**src/rtl/pll_reset_sequencer_pkg.sv**
```systemverilog
// pll_seq_pkg: shared types and constants for the PLL reset sequencer.
//   seqState_t      FILTER -> RELEASE -> RUN sequencing states
//   LOSS_CNT_W      width of the saturating lock-loss counter
//   DEF_*           default lock filter length and inter-stage gap
package pll_seq_pkg;
  typedef enum logic [1:0] {FILTER, RELEASE, RUN} seqState_t;
  localparam int LOSS_CNT_W = 8;
  localparam int DEF_LOCK_FILTER = 1024;
  localparam int DEF_STAGE_GAP = 16;
endpackage

```
**src/rtl/pll_reset_sequencer_if.sv**
```systemverilog
// pll_reset_sequencer_if: lock input / reset output bundle of the PLL reset sequencer.
//   pll_locked       async PLL LOCK flag             (master -> slave)
//   lost_clear       pulse clearing lock_lost        (master -> slave)
//   reset_out        active-high per-unit resets     (slave -> master)
//   ready            all resets released             (slave -> master)
//   lock_lost        sticky lock-loss flag           (slave -> master)
//   lock_loss_count  saturating lock-loss count      (slave -> master)
interface pll_reset_sequencer_if #(parameter int NUM_STAGES = 3);
  import pll_seq_pkg::*;
  logic pll_locked;
  logic lost_clear;
  logic [NUM_STAGES-1:0] reset_out;
  logic ready;
  logic lock_lost;
  logic [LOSS_CNT_W-1:0] lock_loss_count;
  modport master(output pll_locked, lost_clear, input reset_out, ready, lock_lost, lock_loss_count);
  modport slave(input pll_locked, lost_clear, output reset_out, ready, lock_lost, lock_loss_count);
endinterface

```
**src/rtl/sync_2ff.sv**
```systemverilog
// sync_2ff: two-flop synchroniser for an asynchronous single-bit flag.
//   clock  destination clock
//   reset  asynchronous active-high reset, both flops to 0
//   d      asynchronous input
//   q      synchronised output, two edges after d
module sync_2ff (
  input  logic clock,
  input  logic reset,
  input  logic d,
  output logic q
);
  logic meta;
  always_ff @(posedge clock or posedge reset)
    if (reset) {q, meta} <= 2'b00;
    else {q, meta} <= {meta, d};
endmodule

```
**src/rtl/pll_reset_sequencer.sv**
```systemverilog
// pll_reset_sequencer: filters PLL lock and releases per-unit resets in order with gaps.
//   clock  PLL-derived clock, the only clock
//   reset  asynchronous active-high reset
//   bus    slave side of pll_reset_sequencer_if (pll_locked, lost_clear in;
//          reset_out, ready, lock_lost, lock_loss_count out)
// Build option: define LOCK_LOSS_COUNT_EN to build the saturating lock-loss counter;
// otherwise lock_loss_count reads 0.
module pll_reset_sequencer
  import pll_seq_pkg::*;
#(
  parameter int NUM_STAGES  = 3,
  parameter int LOCK_FILTER = DEF_LOCK_FILTER,
  parameter int STAGE_GAP   = DEF_STAGE_GAP,
  parameter int CNT_W       = 16
) (
  input logic clock,
  input logic reset,
  pll_reset_sequencer_if.slave bus
);
  localparam int IDX_W = NUM_STAGES > 1 ? $clog2(NUM_STAGES) : 1;
  logic lockSync;
  seqState_t state, stateNext;
  logic [CNT_W-1:0] cnt, cntNext;
  logic [IDX_W-1:0] stage, stageNext;
  logic [NUM_STAGES-1:0] resetOut, resetOutNext;
  logic lockLost;
  logic lossEvent;

  sync_2ff lockSyncInst (.clock(clock), .reset(reset), .d(bus.pll_locked), .q(lockSync));

  // stage is the index of the next reset bit to release while in RELEASE.
  // FILTER compares before incrementing so release needs LOCK_FILTER+1 high samples;
  // RELEASE compares after incrementing so bits are exactly STAGE_GAP edges apart.
  always_comb begin
    stateNext = state;
    cntNext = cnt;
    stageNext = stage;
    resetOutNext = resetOut;
    lossEvent = 1'b0;
    if (!lockSync) begin
      stateNext = FILTER;
      cntNext = '0;
      stageNext = '0;
      resetOutNext = '1;
      lossEvent = state != FILTER;
    end else begin
      case (state)
        FILTER:
          if (cnt == CNT_W'(LOCK_FILTER)) begin
            resetOutNext[0] = 1'b0;
            cntNext = '0;
            stageNext = IDX_W'(1);
            stateNext = NUM_STAGES == 1 ? RUN : RELEASE;
          end else cntNext = cnt + CNT_W'(1);
        RELEASE:
          if (cnt + CNT_W'(1) == CNT_W'(STAGE_GAP)) begin
            resetOutNext[stage] = 1'b0;
            cntNext = '0;
            stageNext = stage + IDX_W'(1);
            stateNext = stage == IDX_W'(NUM_STAGES - 1) ? RUN : RELEASE;
          end else cntNext = cnt + CNT_W'(1);
        default: ;
      endcase
    end
  end

  always_ff @(posedge clock or posedge reset)
    if (reset) begin
      state <= FILTER;
      cnt <= '0;
      stage <= '0;
      resetOut <= '1;
      lockLost <= 1'b0;
    end else begin
      state <= stateNext;
      cnt <= cntNext;
      stage <= stageNext;
      resetOut <= resetOutNext;
      lockLost <= lossEvent | (lockLost & ~bus.lost_clear);
    end

`ifdef LOCK_LOSS_COUNT_EN
  logic [LOSS_CNT_W-1:0] lossCnt;
  always_ff @(posedge clock or posedge reset)
    if (reset) lossCnt <= '0;
    else if (lossEvent && lossCnt != '1) lossCnt <= lossCnt + LOSS_CNT_W'(1);
  assign bus.lock_loss_count = lossCnt;
`else
  assign bus.lock_loss_count = '0;
`endif

  assign bus.reset_out = resetOut;
  assign bus.ready = ~|resetOut;
  assign bus.lock_lost = lockLost;
endmodule

```
**src/flat_wrapper.sv**
```systemverilog
// flat-port wrapper written by rule: the top's interface ports become plain ports
module pll_reset_sequencer_flat import pll_seq_pkg::*;
#(
  parameter int NUM_STAGES  = 3,
  parameter int LOCK_FILTER = DEF_LOCK_FILTER,
  parameter int STAGE_GAP   = DEF_STAGE_GAP,
  parameter int CNT_W       = 16
)
  (clock, reset, bus_pll_locked, bus_lost_clear, bus_reset_out, bus_ready, bus_lock_lost, bus_lock_loss_count);
  pll_reset_sequencer_if #(.NUM_STAGES(NUM_STAGES)) bus_i ();
  input logic clock;
  input logic reset;
  input wire logic [$bits(bus_i.pll_locked)-1:0] bus_pll_locked;
  input wire logic [$bits(bus_i.lost_clear)-1:0] bus_lost_clear;
  output wire logic [$bits(bus_i.reset_out)-1:0] bus_reset_out;
  output wire logic [$bits(bus_i.ready)-1:0] bus_ready;
  output wire logic [$bits(bus_i.lock_lost)-1:0] bus_lock_lost;
  output wire logic [$bits(bus_i.lock_loss_count)-1:0] bus_lock_loss_count;
  assign bus_i.pll_locked = bus_pll_locked;
  assign bus_i.lost_clear = bus_lost_clear;
  assign bus_reset_out = bus_i.reset_out;
  assign bus_ready = bus_i.ready;
  assign bus_lock_lost = bus_i.lock_lost;
  assign bus_lock_loss_count = bus_i.lock_loss_count;
  pll_reset_sequencer #(.NUM_STAGES(NUM_STAGES), .LOCK_FILTER(LOCK_FILTER), .STAGE_GAP(STAGE_GAP), .CNT_W(CNT_W)) u_core (.clock(clock), .reset(reset), .bus(bus_i));
endmodule
```
**config.mk**
```make
export PLATFORM = ihp-sg13g2
export DESIGN_NAME = pll_reset_sequencer_flat
export DESIGN_NICKNAME = d
export VERILOG_FILES = /design/src/rtl/pll_reset_sequencer_pkg.sv /design/src/rtl/pll_reset_sequencer_if.sv /design/src/rtl/sync_2ff.sv /design/src/rtl/pll_reset_sequencer.sv /design/src/flat_wrapper.sv
export SDC_FILE = /design/constraint.sdc
export NUM_CORES = 1
export LEC_CHECK = 0
export BUFFER_PORTS_ARGS = -buffer_cell sg13g2_buf_2
export CORE_MARGIN = 20
export CORE_UTILIZATION = 61
export CTS_CLUSTER_SIZE = 8
export DETAILED_ROUTE_END_ITERATION = 8
export GPL_ROUTABILITY_DRIVEN = 0
export MAX_ROUTING_LAYER = Metal4
export PLACE_DENSITY = 0.93
export SKIP_LAST_GASP = 1
export SYNTH_ARGS = -nofsm -noshare
export SYNTH_HDL_FRONTEND = slang
export SYNTH_HIERARCHICAL = 1
export SYNTH_SLANG_ARGS = --single-unit
```
**constraint.sdc**
```tcl
create_clock -name clock -period 2.05 [get_ports clock]
set_input_delay 0.205 -clock clock [delete_from_list [all_inputs] [get_ports clock]]
set_output_delay 0.205 -clock clock [all_outputs]
set_load 0.02 [all_outputs]
```
Word level (Yosys, flattened, before mapping)
Cells that the tools add are included.
Word-level totals
  output and inout bits: 13
  bits in latches: 0
  input port bits: 4
  memory bits (writable): 0
  ROM bits: 0
  register bits after elaboration: 26
  memories: 0
Operators by class
  multiplexer cells: 20
  bitwise gates (word level): 5
  add/sub/neg operators: 2
  magnitude comparators: 2
  $mul: 0
  shifts and indexed selects: 0
  eq/ne operators: 9
  divide/modulo/power cells: 0
  reductions and logical operators: 7
Operators with widths (number)
  two-way mux 16 bit: 3
  one-hot mux 16 bit (2 select lines): 1
  adder 16 x 1 -> 16 bit, second input constant: 1
  equality test 16 x 11 -> 1 bit, second input constant: 1
  equality test 16 x 5 -> 1 bit, second input constant: 1
  two-way mux 2 bit: 7
  one-hot mux 2 bit (2 select lines): 2
  two-way mux 3 bit: 2
  != test 3 x 2 -> 1 bit, second input constant: 2
  != test 2 x 1 -> 1 bit, second input constant: 2
  bitwise AND 3 bit: 1
  < comparator 2 x 3 -> 1 bit, second input constant: 1
  two-way mux 1 bit: 3
  != test 3 x 1 -> 1 bit, second input constant: 1
  NOT 3 bit: 1
  AND reduction 3 bit: 1
  OR reduction 3 bit: 1
  adder 2 x 1 -> 2 bit, second input constant: 1
  demux 1 bit (select 2 bit): 1
  equality test 2 x 1 -> 1 bit, second input constant: 1
  equality test 2 bit, second input constant: 1
  >= comparator 2 x 1 -> 1 bit, second input constant: 1
  logical NOT 2 bit: 1
  one-hot mux 1 bit (2 select lines): 1
  other kinds (7): 7

Logic depth before layout (Yosys ltp)
Gate-level depths: netlist (run 1).
  depth after elaboration: 9
  mapped depth: 5

By module
Netlist (run 1), hierarchy kept.
By module, submodules not included
  pll_reset_sequencer: cells each 149, area each 2360.5 µm², times used 1, seq. area each 1175.7 µm²
  sync_2ff: cells each 3, area each 105.2 µm², times used 1, seq. area each 98.0 µm²

Worst setup path after synthesis (run 1)
OpenSTA, ideal clock, no wires.
  kind: reg-to-reg
  start point: register u_core.cnt[10]
  end point: register u_core.stage[1]
  data required time: 1932 ps
  stages on the path, launching flop included: 6
  path buffers: 0
  setup slack: 940 ps
  data arrival time: 991 ps
  cell sequence: dfrbpq_1 -> and4_1 -> and4_1 -> mux2_1 -> nand4_1 -> mux2_1
Between the ends
  cells in the longest elaborated chain, start to end: 4
  elaborated cells on any way between the ends: 6
Ends and longest elaborated chain
  from (decl): RTL line pll_reset_sequencer.sv:23  | logic [CNT_W-1:0] cnt, cntNext;
  from (signal assigned): RTL line pll_reset_sequencer.sv:76  | cnt <= cntNext;
  adder 16 x 1 -> 16 bit: RTL line pll_reset_sequencer.sv:56  | if (cnt + CNT_W'(1) == CNT_W'(STAGE_GAP)) begin
  equality test 16 x 5 -> 1 bit: RTL line pll_reset_sequencer.sv:56
  != test 3 x 2 -> 1 bit (no line)
  AND reduction 3 bit (no line) *
  to (signal assigned): RTL line pll_reset_sequencer.sv:77  | stage <= stageNext;
  to (decl): RTL line pll_reset_sequencer.sv:24  | logic [IDX_W-1:0] stage, stageNext;
Every way passes the cells marked *; elsewhere a longest branch is shown, timed or not.
A chain may end at the register's enable or synchronous reset.

Worst setup path in the final report (run 1)
  start point: register u_core.cnt[1]
  end point: register u_core.cnt[15]
Between the ends
  cells in the longest elaborated chain, start to end: 5
  elaborated cells on any way between the ends: 7
Ends and longest elaborated chain
  adder 16 x 1 -> 16 bit: RTL line pll_reset_sequencer.sv:54, pll_reset_sequencer.sv:56, pll_reset_sequencer.sv:61
  equality test 16 x 5 -> 1 bit: RTL line pll_reset_sequencer.sv:56
  two-way mux 16 bit: RTL line pll_reset_sequencer.sv:56
  one-hot mux 16 bit (2 select lines) *: RTL line pll_reset_sequencer.sv:47  | case (state)
  two-way mux 16 bit *: RTL line pll_reset_sequencer.sv:40  | if (!lockSync) begin
Marks and branches as above.

==> flow_summary_export.csv, run 1 <==
group,metric,value,unit
outcome,status,"completed",
clocking,clock-root-buffer,"buf_2",
worst_setup_path,crit_type,"flop to flop",
timing,slew_viol_final,0,
timing,fin_crit,1300,ps
logic_synthesis,synth_top_area_share,51.7,%
global_routing,antenna_found_initial,0,
timing,finalSetupViolCount,0,
logic_synthesis,synth.most_common_cell,"dfrbpq_1",
worst_hold_path,hp-class,"primary input to flop",
timing,post-route-period-util,63.2,%
clocking,postCtsSetupRepairBufs,0,
clocking,h-tree-depth,2,
worst_hold_path,hold_start,"bus_pll_locked",
clocking,hold_buffers,0,
clocking,cts_tree,"built",
floorplanning,io_pins,17,
logic_synthesis,synth.distinct_cells,27,
placement,port_buffers,8,
global_routing,track_usage,7.26,%
route,drt_iter0_markers,100,
clocking,numClockSinks,26,
power_and_ir_drop,vdd_ir_drop_max,0.00342,V
logic_synthesis,synthCells,152,
worst_hold_path,whs_endpoint,"u_core/lockSyncInst/meta$_DFF_PP0_",
route,wl_per_cell,21.9,µm
layout,post_route_cells_drive_above_1_share,8.82,%
power_and_ir_drop,internal-power,0.000745,W
power_and_ir_drop,combPwrFrac,3.5,%
route,totalWireLength,3.72,mm
power_and_ir_drop,leakagePower,83.5,nW
power_and_ir_drop,switchingPower,0.000125,W
logic_synthesis,synth.top_cells.by_count,"dfrbpq_1 (26), nor2_1 (23), buf_1 (11), inv_1 (11), nand2_1 (10)",
power_and_ir_drop,power_density,332,nW/µm²
clocking,clk_path_buf_depth,2,
floorplanning,die_h,104,µm
logic_synthesis,ys_ff_latch,26,
route,vias_per_cell,6.26,
power_and_ir_drop,power,0.000870,W
clocking,insertion_delay,210,ps
layout,fillers,204,
run,cap_violations,0,
worst_setup_path,reg2reg_from,"u_core/cnt[1]$_DFFE_PP0P_",
logic_synthesis,syn_area,2470,µm²
route,drcViolationCount,0,
global_routing,grt_max_degree,9,
timing,fin_skew,9.57,ps
power_and_ir_drop,clock_power_share,17.3,%
layout,fin_nets,174,
clocking,cts_buffers,5,
floorplanning,die_area,10700,µm²
logic_synthesis,yosysWarnings,5,
timing,worst_pin_slew,298,ps
worst_setup_path,crit_fanout,6,
worst_setup_path,cp-end-kind,"flop",
floorplanning,num_tap_cells,0,
route,drt_pass1_iterations,4,
floorplanning,start_util,64.3,%
worst_setup_path,worst_r2r_endpoint,"u_core/cnt[15]$_DFFE_PP0P_",
timing,max_freq,772,MHz
clocking,cts_resized,0,
timing,finalSetupTns,0,ps
worst_setup_path,r2r_slack,750,ps
worst_setup_path,critPathRequiredTime,2140,ps
logic_synthesis,synth.largest_area_cell,"dfrbpq_1",
placement,dp_hpwl,2.97,mm
worst_hold_path,whs_path_depth,1,
power_and_ir_drop,swShare,14.4,%
route,antenna_left,0,
global_routing,grt-ovfl-total,0,
layout,area_growth,6.11,%
floorplanning,core,3830,µm²
global_routing,first_global_vias,1007,
timing,drv_fanout,0,
route,num_vias,1065,
power_and_ir_drop,pwr-share-seq,79.1,%
timing,max-slew-margin-rel,88.1,%
timing,finalHoldViolCount,0,
floorplanning,die_x,104,µm
logic_synthesis,synth_ff_type,"dfrbpq_1",
floorplanning,rows,16,
clocking,clkTransAtPathRegs,70,ps
global_routing,grt_pass1_wl,6.08,mm
logic_synthesis,synth_area_leaders,"dfrbpq_1 (52%), nor2_1 (6.8%), xnor2_1 (5.3%)",
logic_synthesis,avgSynthCellArea,16.2,µm²
layout,diodes,0,
worst_setup_path,crit_path_start_kind,"flop",
worst_setup_path,reg2reg_depth,5,
worst_setup_path,arrival,1390,ps
logic_synthesis,synth-seq-area-share,51.7,%
timing,rsz0062_at_grt,"false",
==> layout by cell type, fill, tap and decap left out, drive strengths merged, types with 3 or more instances in the layout <==
master,instances
buf,20
a21oi,5
dfrbpq,26
nor3,6
o21ai,4
nor2,23
tielo,8
and4,3
and2,6
nand4,8
nor2b,3
xnor2,9
inv,14
nand2,10
nor4,5
xor2,4
nand3,5
==> worst max path at each step <==
stage / start / end / slack [ps] / cells after the start
final: u_core/cnt[1]$_DFFE_PP0P_ / u_core/cnt[15]$_DFFE_PP0P_ / 750 / 5
after global placement: u_core/cnt[10]$_DFFE_PP0P_ / u_core/stage[1]$_DFFE_PP0P_ / 850 / 5
after detailed placement: u_core/cnt[10]$_DFFE_PP0P_ / u_core/bus.reset_out[1]$_DFFE_PP1P_ / 810 / 5
after global routing: u_core/cnt[0]$_DFFE_PP0P_ / u_core/cnt[12]$_DFFE_PP0P_ / 650 / 5
after floorplan: u_core/cnt[10]$_DFFE_PP0P_ / u_core/stage[1]$_DFFE_PP0P_ / 940 / 5
after CTS: u_core/cnt[10]$_DFFE_PP0P_ / u_core/bus.reset_out[1]$_DFFE_PP1P_ / 780 / 5
==> cell type report <==
class,count,area [µm²],area share (%)
clock inverter,2,10.9,0.416
inverter,12,67.1,2.57
clock buffer,5,45.4,1.73
sequential,26,1270,48.7
tie,8,58.1,2.22
timing repair buffer,15,123,4.72
multi-input combinational,102,1040,39.7
==> sequential cells by signal, indices dropped and copies added, names as in the netlist <==
name                      flops
u_core/bus.reset_out          3
u_core/cnt                   16
u_core/lockSyncInst/meta      1
u_core/stage                  2
u_core/bus.lock_lost          1
u_core/state                  2
u_core/lockSyncInst/q         1
==> per-stage QoR <==
| stage | std cells | hold WS, ps | area (µm²) | setup slack [ps] | utilization, % |
|---|---|---|---|---|---|
| 3_3_place_gp | 163 | 188 | 2560 | 852 | 66.8 |
| 5_1_grt | 170 | 59.9 | 2620 | 648 | 68.3 |
| 2_1_floorplan | 159 | 184 | 2520 | 940 | - |
| 4_1_cts | 170 | 76.4 | 2620 | 780 | 68.3 |
| 3_5_place_dp | 163 | 188 | 2560 | 810 | 66.8 |
| 6_report | 170 | 82.2 | 2620 | 754 | 68.3 |
==> metal layers <==
| layer | up-vias | track usage, % | routed length, µm |
|---|---|---|---|
| Metal1 | 553 | - | - |
| Metal2 | 484 | 13.8 | 1930 |
| Metal3 | 28 | 7.80 | 1640 |
| Metal4 | 0 | 0 | 146 |
| Metal5 | - | - | 0 |
==> power by group through the flow <==
stage	Sequential, W	Clock (W)	Combinational, W
after detailed placement	0.000702	0	0.0000299
after floorplan	0.000701	0	0.0000250
final	0.000688	0.000151	0.0000306
after global placement	0.000702	0	0.0000292
after CTS	0.000688	0.000153	0.0000300
after global routing	0.000687	0.000169	0.0000343
==> logic make-up (layout without fill, tap and decap cells) <==
kind of cell | Yosys count | in the layout | synth area share (%)
xor gates and xnor gates | 13 | 13 | 7.65
AOI/OAI and AO/OA | 12 | 12 | 4.93
other | 1 | 8 | 0.294
and+or+nand+nor | 75 | 75 | 28.0
DFF | 26 | 26 | 51.7
buffers and inverters | 23 | 34 | 5.96
muxes | 2 | 2 | 1.47
==> critical path, cell delays in order (launching register included) <==
cell and delay (ps):
dfrbpq_1 240, nand3b_1 260, nor4_2 320, nand4_1 190, xor2_1 130, nor2_1 50
Note: power is estimated with default switching activity, not from simulation.
==> run 2: changes to the inputs <==
--- a/config.mk
+++ b/config.mk
@@ -7,12 +7,12 @@
 export LEC_CHECK = 0
 export BUFFER_PORTS_ARGS = -buffer_cell sg13g2_buf_2
 export CORE_MARGIN = 20
-export CORE_UTILIZATION = 61
+export CORE_UTILIZATION = 57
 export CTS_CLUSTER_SIZE = 8
 export DETAILED_ROUTE_END_ITERATION = 8
 export GPL_ROUTABILITY_DRIVEN = 0
 export MAX_ROUTING_LAYER = Metal4
-export PLACE_DENSITY = 0.93
+export PLACE_DENSITY = 0.88
 export SKIP_LAST_GASP = 1
 export SYNTH_ARGS = -nofsm -noshare
 export SYNTH_HDL_FRONTEND = slang
==> constraint.sdc (replaced) <==
create_clock -name clock -period 1.3 [get_ports clock]
set_input_delay 0.13 -clock clock [delete_from_list [all_inputs] [get_ports clock]]
set_output_delay 0.13 -clock clock [all_outputs]
set_load 0.02 [all_outputs]
==> run 2 against run 1 <==
Cell area rose by 2.1%. Non-clock buffer count grew 5. Highest routed layer unchanged. Sequential share of layout area is 0.86 points lower. Worst setup slack got worse by 660 ps. Count of clock-buffer cells in the layout stayed put.
==> flow_summary_export.csv, run 2 (synthesized netlist as in run 1, its figures left out) <==
group,metric,value,unit
clocking,clkTransAtPathRegs,80,ps
layout,largest_register_ffs,16,
timing,finalSetupViolCount,0,
global_routing,antenna_found_initial,0,
timing,max-slew-margin-rel,90.9,%
global_routing,grt_pass1_wl,6.07,mm
worst_setup_path,critPathRequiredTime,1370,ps
route,drcViolationCount,0,
clocking,clk_path_buf_depth,2,
global_routing,grt-ovfl-total,0,
outcome,status,"completed",
timing,max_freq,831,MHz
layout,fin_nets,179,
floorplanning,rows,16,
global_routing,grt_max_degree,9,
timing,hold_slack,66.7,ps
floorplanning,num_tap_cells,0,
route,drt_pass1_iterations,4,
layout,postLayoutCoreUtil,67.6,%
worst_hold_path,hp-class,"primary input to flop",
layout,largest_register,"u_core/cnt",
timing,fin_skew,9.44,ps
power_and_ir_drop,leakagePower,91.4,nW
timing,finalSetupTns,0,ps
layout,fillers,190,
floorplanning,die_h,106,µm
power_and_ir_drop,vdd_ir_drop_max,0.00337,V
placement,pre_cts_ws,38.7,ps
global_routing,track_usage,7.11,%
floorplanning,die_area,11200,µm²
floorplanning,io_pins,17,
worst_setup_path,crit_type,"flop to flop",
route,drt_iter0_markers,76,
clocking,insertion_delay,210,ps
run,cap_violations,0,
clocking,numClockSinks,26,
placement,dp_hpwl,2.97,mm
timing,fin_crit,1200,ps
placement,port_buffers,8,
timing,post-route-period-util,92.6,%
clocking,cts_buffers,5,
layout,area_growth,8.32,%
timing,rsz0062_at_grt,"false",
floorplanning,core,3950,µm²
power_and_ir_drop,pwr-share-seq,78.8,%
clocking,clock-root-buffer,"buf_2",
timing,finalHoldViolCount,0,
timing,slew_viol_final,0,
clocking,h-tree-depth,2,
route,totalWireLength,3.74,mm
floorplanning,start_util,62.5,%
worst_setup_path,crit_path_start_kind,"flop",
clocking,cts_tree,"built",
worst_setup_path,arrival,1270,ps
power_and_ir_drop,switchingPower,0.000202,W
power_and_ir_drop,clock_power_share,17.6,%
route,vias_per_cell,6.11,
layout,final_common_cell,"dfrbpq_1",
route,antenna_left,0,
layout,final_cell_mix,"dfrbpq_1 (24), nor2_1 (22), buf_2 (14), inv_1 (13)",
layout,post_route_cells_drive_above_1_share,10.9,%
timing,drv_fanout,0,
power_and_ir_drop,internal-power,0.00118,W
power_and_ir_drop,combPwrFrac,3.7,%
route,num_vias,1070,
power_and_ir_drop,swShare,14.6,%
worst_setup_path,cp-end-kind,"flop",
power_and_ir_drop,power_density,516,nW/µm²
layout,diodes,0,
route,wl_per_cell,21.4,µm
global_routing,first_global_vias,1035,
timing,fin_ws,96.4,ps
worst_setup_path,crit_fanout,5,
floorplanning,die_x,106,µm
timing,worst_pin_slew,228,ps
==> run 2: cell count changes in the layout (fill, tap and decap cells not counted) <==
cell | before | now
dfrbpq_2 | 0 | 2
dlygate4sd3_1 | 0 | 1
nor2_2 | 0 | 1
buf_2 | 13 | 14
dfrbpq_1 | 26 | 24
buf_1 | 7 | 10
nor2_1 | 23 | 22
==> run 2: final timing paths <==
kind                                                          from                                  to  slack, ps  cells past startpoint
max in group asynchronous                                    reset         u_core/state[0]$_DFFE_PP0P_        790                      3
worst max-delay path                     u_core/cnt[4]$_DFFE_PP0P_         u_core/stage[0]$_DFFE_PP0P_        100                      5
min in group asynchronous                                    reset  u_core/lockSyncInst/meta$_DFF_PP0_        130                      2
worst min-delay path                                bus_lost_clear      u_core/bus.lock_lost$_DFF_PP0_         70                      2
worst min register to register  u_core/lockSyncInst/meta$_DFF_PP0_     u_core/lockSyncInst/q$_DFF_PP0_        210                      0
worst max register to register           u_core/cnt[4]$_DFFE_PP0P_         u_core/stage[0]$_DFFE_PP0P_        100                      5
==> run 2: cell type report <==
| class | count | area [µm²] | area share [%] |
|---|---|---|---|
| Tie cell | 8 | 58.1 | 2.17 |
| Clock buffer | 5 | 45.4 | 1.70 |
| Inverter | 12 | 67.1 | 2.51 |
| Clock inverter | 2 | 10.9 | 0.408 |
| Sequential cell | 26 | 1280 | 47.8 |
| Timing Repair Buffer | 20 | 171 | 6.39 |
| Multi-Input combinational cell | 102 | 1040 | 39.0 |
==> run 2: metrics by stage <==
stage	instance area [µm²]	std cells	total power, W
final	2670	175	0.00138
after global routing	2670	175	0.00142
after CTS	2650	173	0.00138
after detailed placement	2570	165	0.00116
after global placement	2570	165	0.00115
after floorplan	2520	159	0.00115
==> run 2: layer usage <==
metal,wire (µm),vias to the layer above,global-route usage [%]
Metal1,-,562,-
Metal5,0,-,-
Metal4,160,0,0
Metal2,1990,471,13.4
Metal3,1590,37,7.70
==> run 2: power groups by stage <==
| stage | clock [W] | sequential [W] | combinational [W] |
|---|---|---|---|
| 4_1_cts | 0.000247 | 0.00108 | 0.0000499 |
| 3_5_place_dp | 0 | 0.00111 | 0.0000478 |
| 2_1_floorplan | 0 | 0.00111 | 0.0000395 |
| 6_report | 0.000242 | 0.00109 | 0.0000509 |
| 5_1_grt | 0.000282 | 0.00108 | 0.0000556 |
| 3_3_place_gp | 0 | 0.00111 | 0.0000461 |
==> run 2: what timing repair did <==
| action | CTS | global route |
|---|---|---|
| hold buffers | 1 | 0 |
| setup buffers | 0 | 2 |
| hold endpoints to repair | 1 | 0 |
| resized for setup | 0 | 3 |
| endpoints found under the setup margin | 0 | 7 |
==> run 2: worst max-delay path, stage by stage (launching register included) <==
cell and delay [ps]:
dfrbpq_1 230, nor4_1 220, nand4_1 220, nor3_1 160, nand2_1 80, a221oi_1 130
==> run 3: changes to the inputs <==
--- a/config.mk
+++ b/config.mk
@@ -6,7 +6,7 @@
 export NUM_CORES = 1
 export LEC_CHECK = 0
 export BUFFER_PORTS_ARGS = -buffer_cell sg13g2_buf_2
-export CORE_MARGIN = 20
+export CORE_MARGIN = 25
 export CORE_UTILIZATION = 57
 export CTS_CLUSTER_SIZE = 8
 export DETAILED_ROUTE_END_ITERATION = 8
==> run 3 against run 2 <==
Sequential share of layout area fell by 0.94 points. Non-clock buffer count increased by 5. Worst setup slack got worse by 50 ps. Largest cell class unchanged. Register-to-register slack got worse by 50 ps. Flip-flop and latch count is the same.
==> flow_summary_export.csv, run 3 (synthesized netlist as in run 1, its figures left out) <==
group,metric,value,unit
layout,final_common_cell,"nor2_1",
route,drcViolationCount,0,
timing,fin_skew,4.76,ps
worst_setup_path,critPathRequiredTime,1390,ps
clocking,clkTransAtPathRegs,70,ps
global_routing,grt-ovfl-total,0,
route,drt_iter0_markers,173,
floorplanning,rows,17,
route,metal2_length,2.33,mm
worst_setup_path,crit_type,"flop to flop",
worst_setup_path,arrival,1340,ps
worst_setup_path,cp-end-kind,"flop",
route,drt_pass1_iterations,4,
worst_setup_path,worst_r2r_endpoint,"u_core/cnt[12]$_DFFE_PP0P_",
clocking,numClockSinks,26,
route,antenna_left,0,
floorplanning,num_tap_cells,0,
timing,drv_fanout,0,
floorplanning,die_h,116,µm
floorplanning,start_util,58.8,%
worst_setup_path,crit_fanout,5,
layout,diodes,0,
clocking,clk_path_buf_depth,2,
timing,max-slew-margin-rel,91.0,%
clocking,insertion_delay,200,ps
global_routing,first_global_vias,1105,
layout,final_area,2740,µm²
power_and_ir_drop,leakagePower,106,nW
global_routing,track_usage,6.20,%
route,wl_per_cell,23.7,µm
layout,area_growth,11.1,%
layout,post_route_cells_drive_above_1_share,15.0,%
layout,instances_no_fill,180,
floorplanning,core,4190,µm²
worst_setup_path,r2r_slack,50,ps
floorplanning,die_x,116,µm
route,totalWireLength,4.26,mm
timing,hold_slack,65.9,ps
worst_setup_path,cp_cell_sequence,"nand4_1, buf_2, nor4_2, buf_2, nand4_1, xor2_1, nor2_1",
layout,fin_nets,184,
clocking,clock-root-buffer,"buf_2",
layout,postLayoutCoreUtil,65.3,%
worst_hold_path,hp-class,"primary input to flop",
timing,post-route-period-util,96.4,%
clocking,h-tree-depth,2,
layout,largest_register_ffs,16,
global_routing,grt_pass1_wl,6.88,mm
placement,dp_hpwl,3.25,mm
timing,worst_pin_slew,225,ps
route,num_vias,1114,
outcome,status,"completed",
power_and_ir_drop,power,0.00138,W
route,wl_metal4,341,µm
route,maxUsedRoutingLayer,"Metal4",
worst_setup_path,critical-path-max-stage-delay,220,ps
worst_setup_path,reg2reg_from,"u_core/cnt[6]$_DFFE_PP0P_",
worst_setup_path,crit_path_start_kind,"flop",
route,wl_metal3,1.59,mm
worst_hold_path,whs_path_depth,2,
clocking,cts_buffers,5,
timing,slew_viol_final,0,
placement,port_buffers,8,
worst_hold_path,whs_endpoint,"u_core/bus.lock_lost$_DFF_PP0_",
placement,dp_cells,167,
route,vias_per_cell,6.19,
global_routing,grt_max_degree,9,
worst_setup_path,cpMaxStageDelayCell,"dfrbpq_2",
timing,finalHoldViolCount,0,
layout,largest_register,"u_core/cnt",
placement,place_area,2590,µm²
global_routing,antenna_found_initial,0,
floorplanning,io_pins,17,
power_and_ir_drop,vdd_ir_drop_max,0.00444,V
timing,max_freq,798,MHz
worst_hold_path,hold_start,"bus_lost_clear",
power_and_ir_drop,power_density,505,nW/µm²
timing,finalSetupViolCount,0,
timing,fin_crit,1250,ps
run,cap_violations,0,
floorplanning,die_area,13400,µm²
layout,final_cell_mix,"nor2_1 (22), dfrbpq_1 (20), buf_2 (15), buf_1 (14), inv_1 (13)",
worst_setup_path,reg2reg_depth,7,
clocking,cts_tree,"built",
==> run 3: changes by cell type in the layout (fill, tap and decap cells not counted) <==
cell	delta
nor4_2	+2
buf_1	+4
buf_2	+1
mux2_1	-1
nor4_1	-2
dfrbpq_2	+4
mux2_2	+1
dfrbpq_1	-4
==> run 3: final cells by class <==
cell class | count | area (µm²)
clock buffers | 5 | 45.4
clock inverters | 2 | 10.9
fillers | 195 | 1460
inverters | 12 | 67.1
multi-input cells | 102 | 1070
flip-flops and latches | 26 | 1280
tie cells | 8 | 58.1
repair buffers | 25 | 209
==> run 3: through the flow <==
step | setup TNS, ps | worst slack [ps]
final | 0 | 46.4
after global routing | -51.9 | -22.2
after CTS | 0 | 15.4
after detailed placement | 0 | 40.6
after global placement | 0 | 103
after floorplan | 0 | 190
==> run 3: where the power goes <==
part	internal [W]	switching [W]	total [W]
Sequential	0.00108	0.00000613	0.00109
Clock	0.0000821	0.000162	0.000244
Combinational	0.0000168	0.0000369	0.0000537
Total	0.00118	0.000205	0.00138
==> run 3: how the worst max path moves through the flow <==
stage,start,depth (start not counted),slack (ps),to
floorplan,u_core/cnt[10]$_DFFE_PP0P_,5,190,u_core/stage[1]$_DFFE_PP0P_
global placement,u_core/cnt[11]$_DFFE_PP0P_,5,100,u_core/stage[1]$_DFFE_PP0P_
detailed placement,u_core/cnt[6]$_DFFE_PP0P_,5,40,u_core/cnt[15]$_DFFE_PP0P_
CTS,u_core/cnt[5]$_DFFE_PP0P_,5,20,u_core/cnt[15]$_DFFE_PP0P_
global route,u_core/cnt[6]$_DFFE_PP0P_,7,-20,u_core/cnt[12]$_DFFE_PP0P_
finish,u_core/cnt[6]$_DFFE_PP0P_,7,50,u_core/cnt[12]$_DFFE_PP0P_
==> run 3: critical path: cells and delay by family, from the launching register on <==
family / cells / cell delay, ps
buffers and inverters: 2 / 260
flip-flops: 1 / 220
AND/OR/NAND/NOR: 4 / 530
XOR/XNOR: 1 / 120
==> run 3: metal layers <==
metal,up-vias,global-route usage (%)
Metal1,572,-
Metal2,487,12.4
Metal3,55,6.08
Metal4,0,0.171
Metal5,-,-
==> run 3: what timing repair did <==
action | CTS | global route
gates resized for setup | 0 | 10
hold buffers | 1 | 0
setup buffers | 0 | 5
endpoints found under the hold margin | 1 | 0
endpoints found under the setup margin | 0 | 9
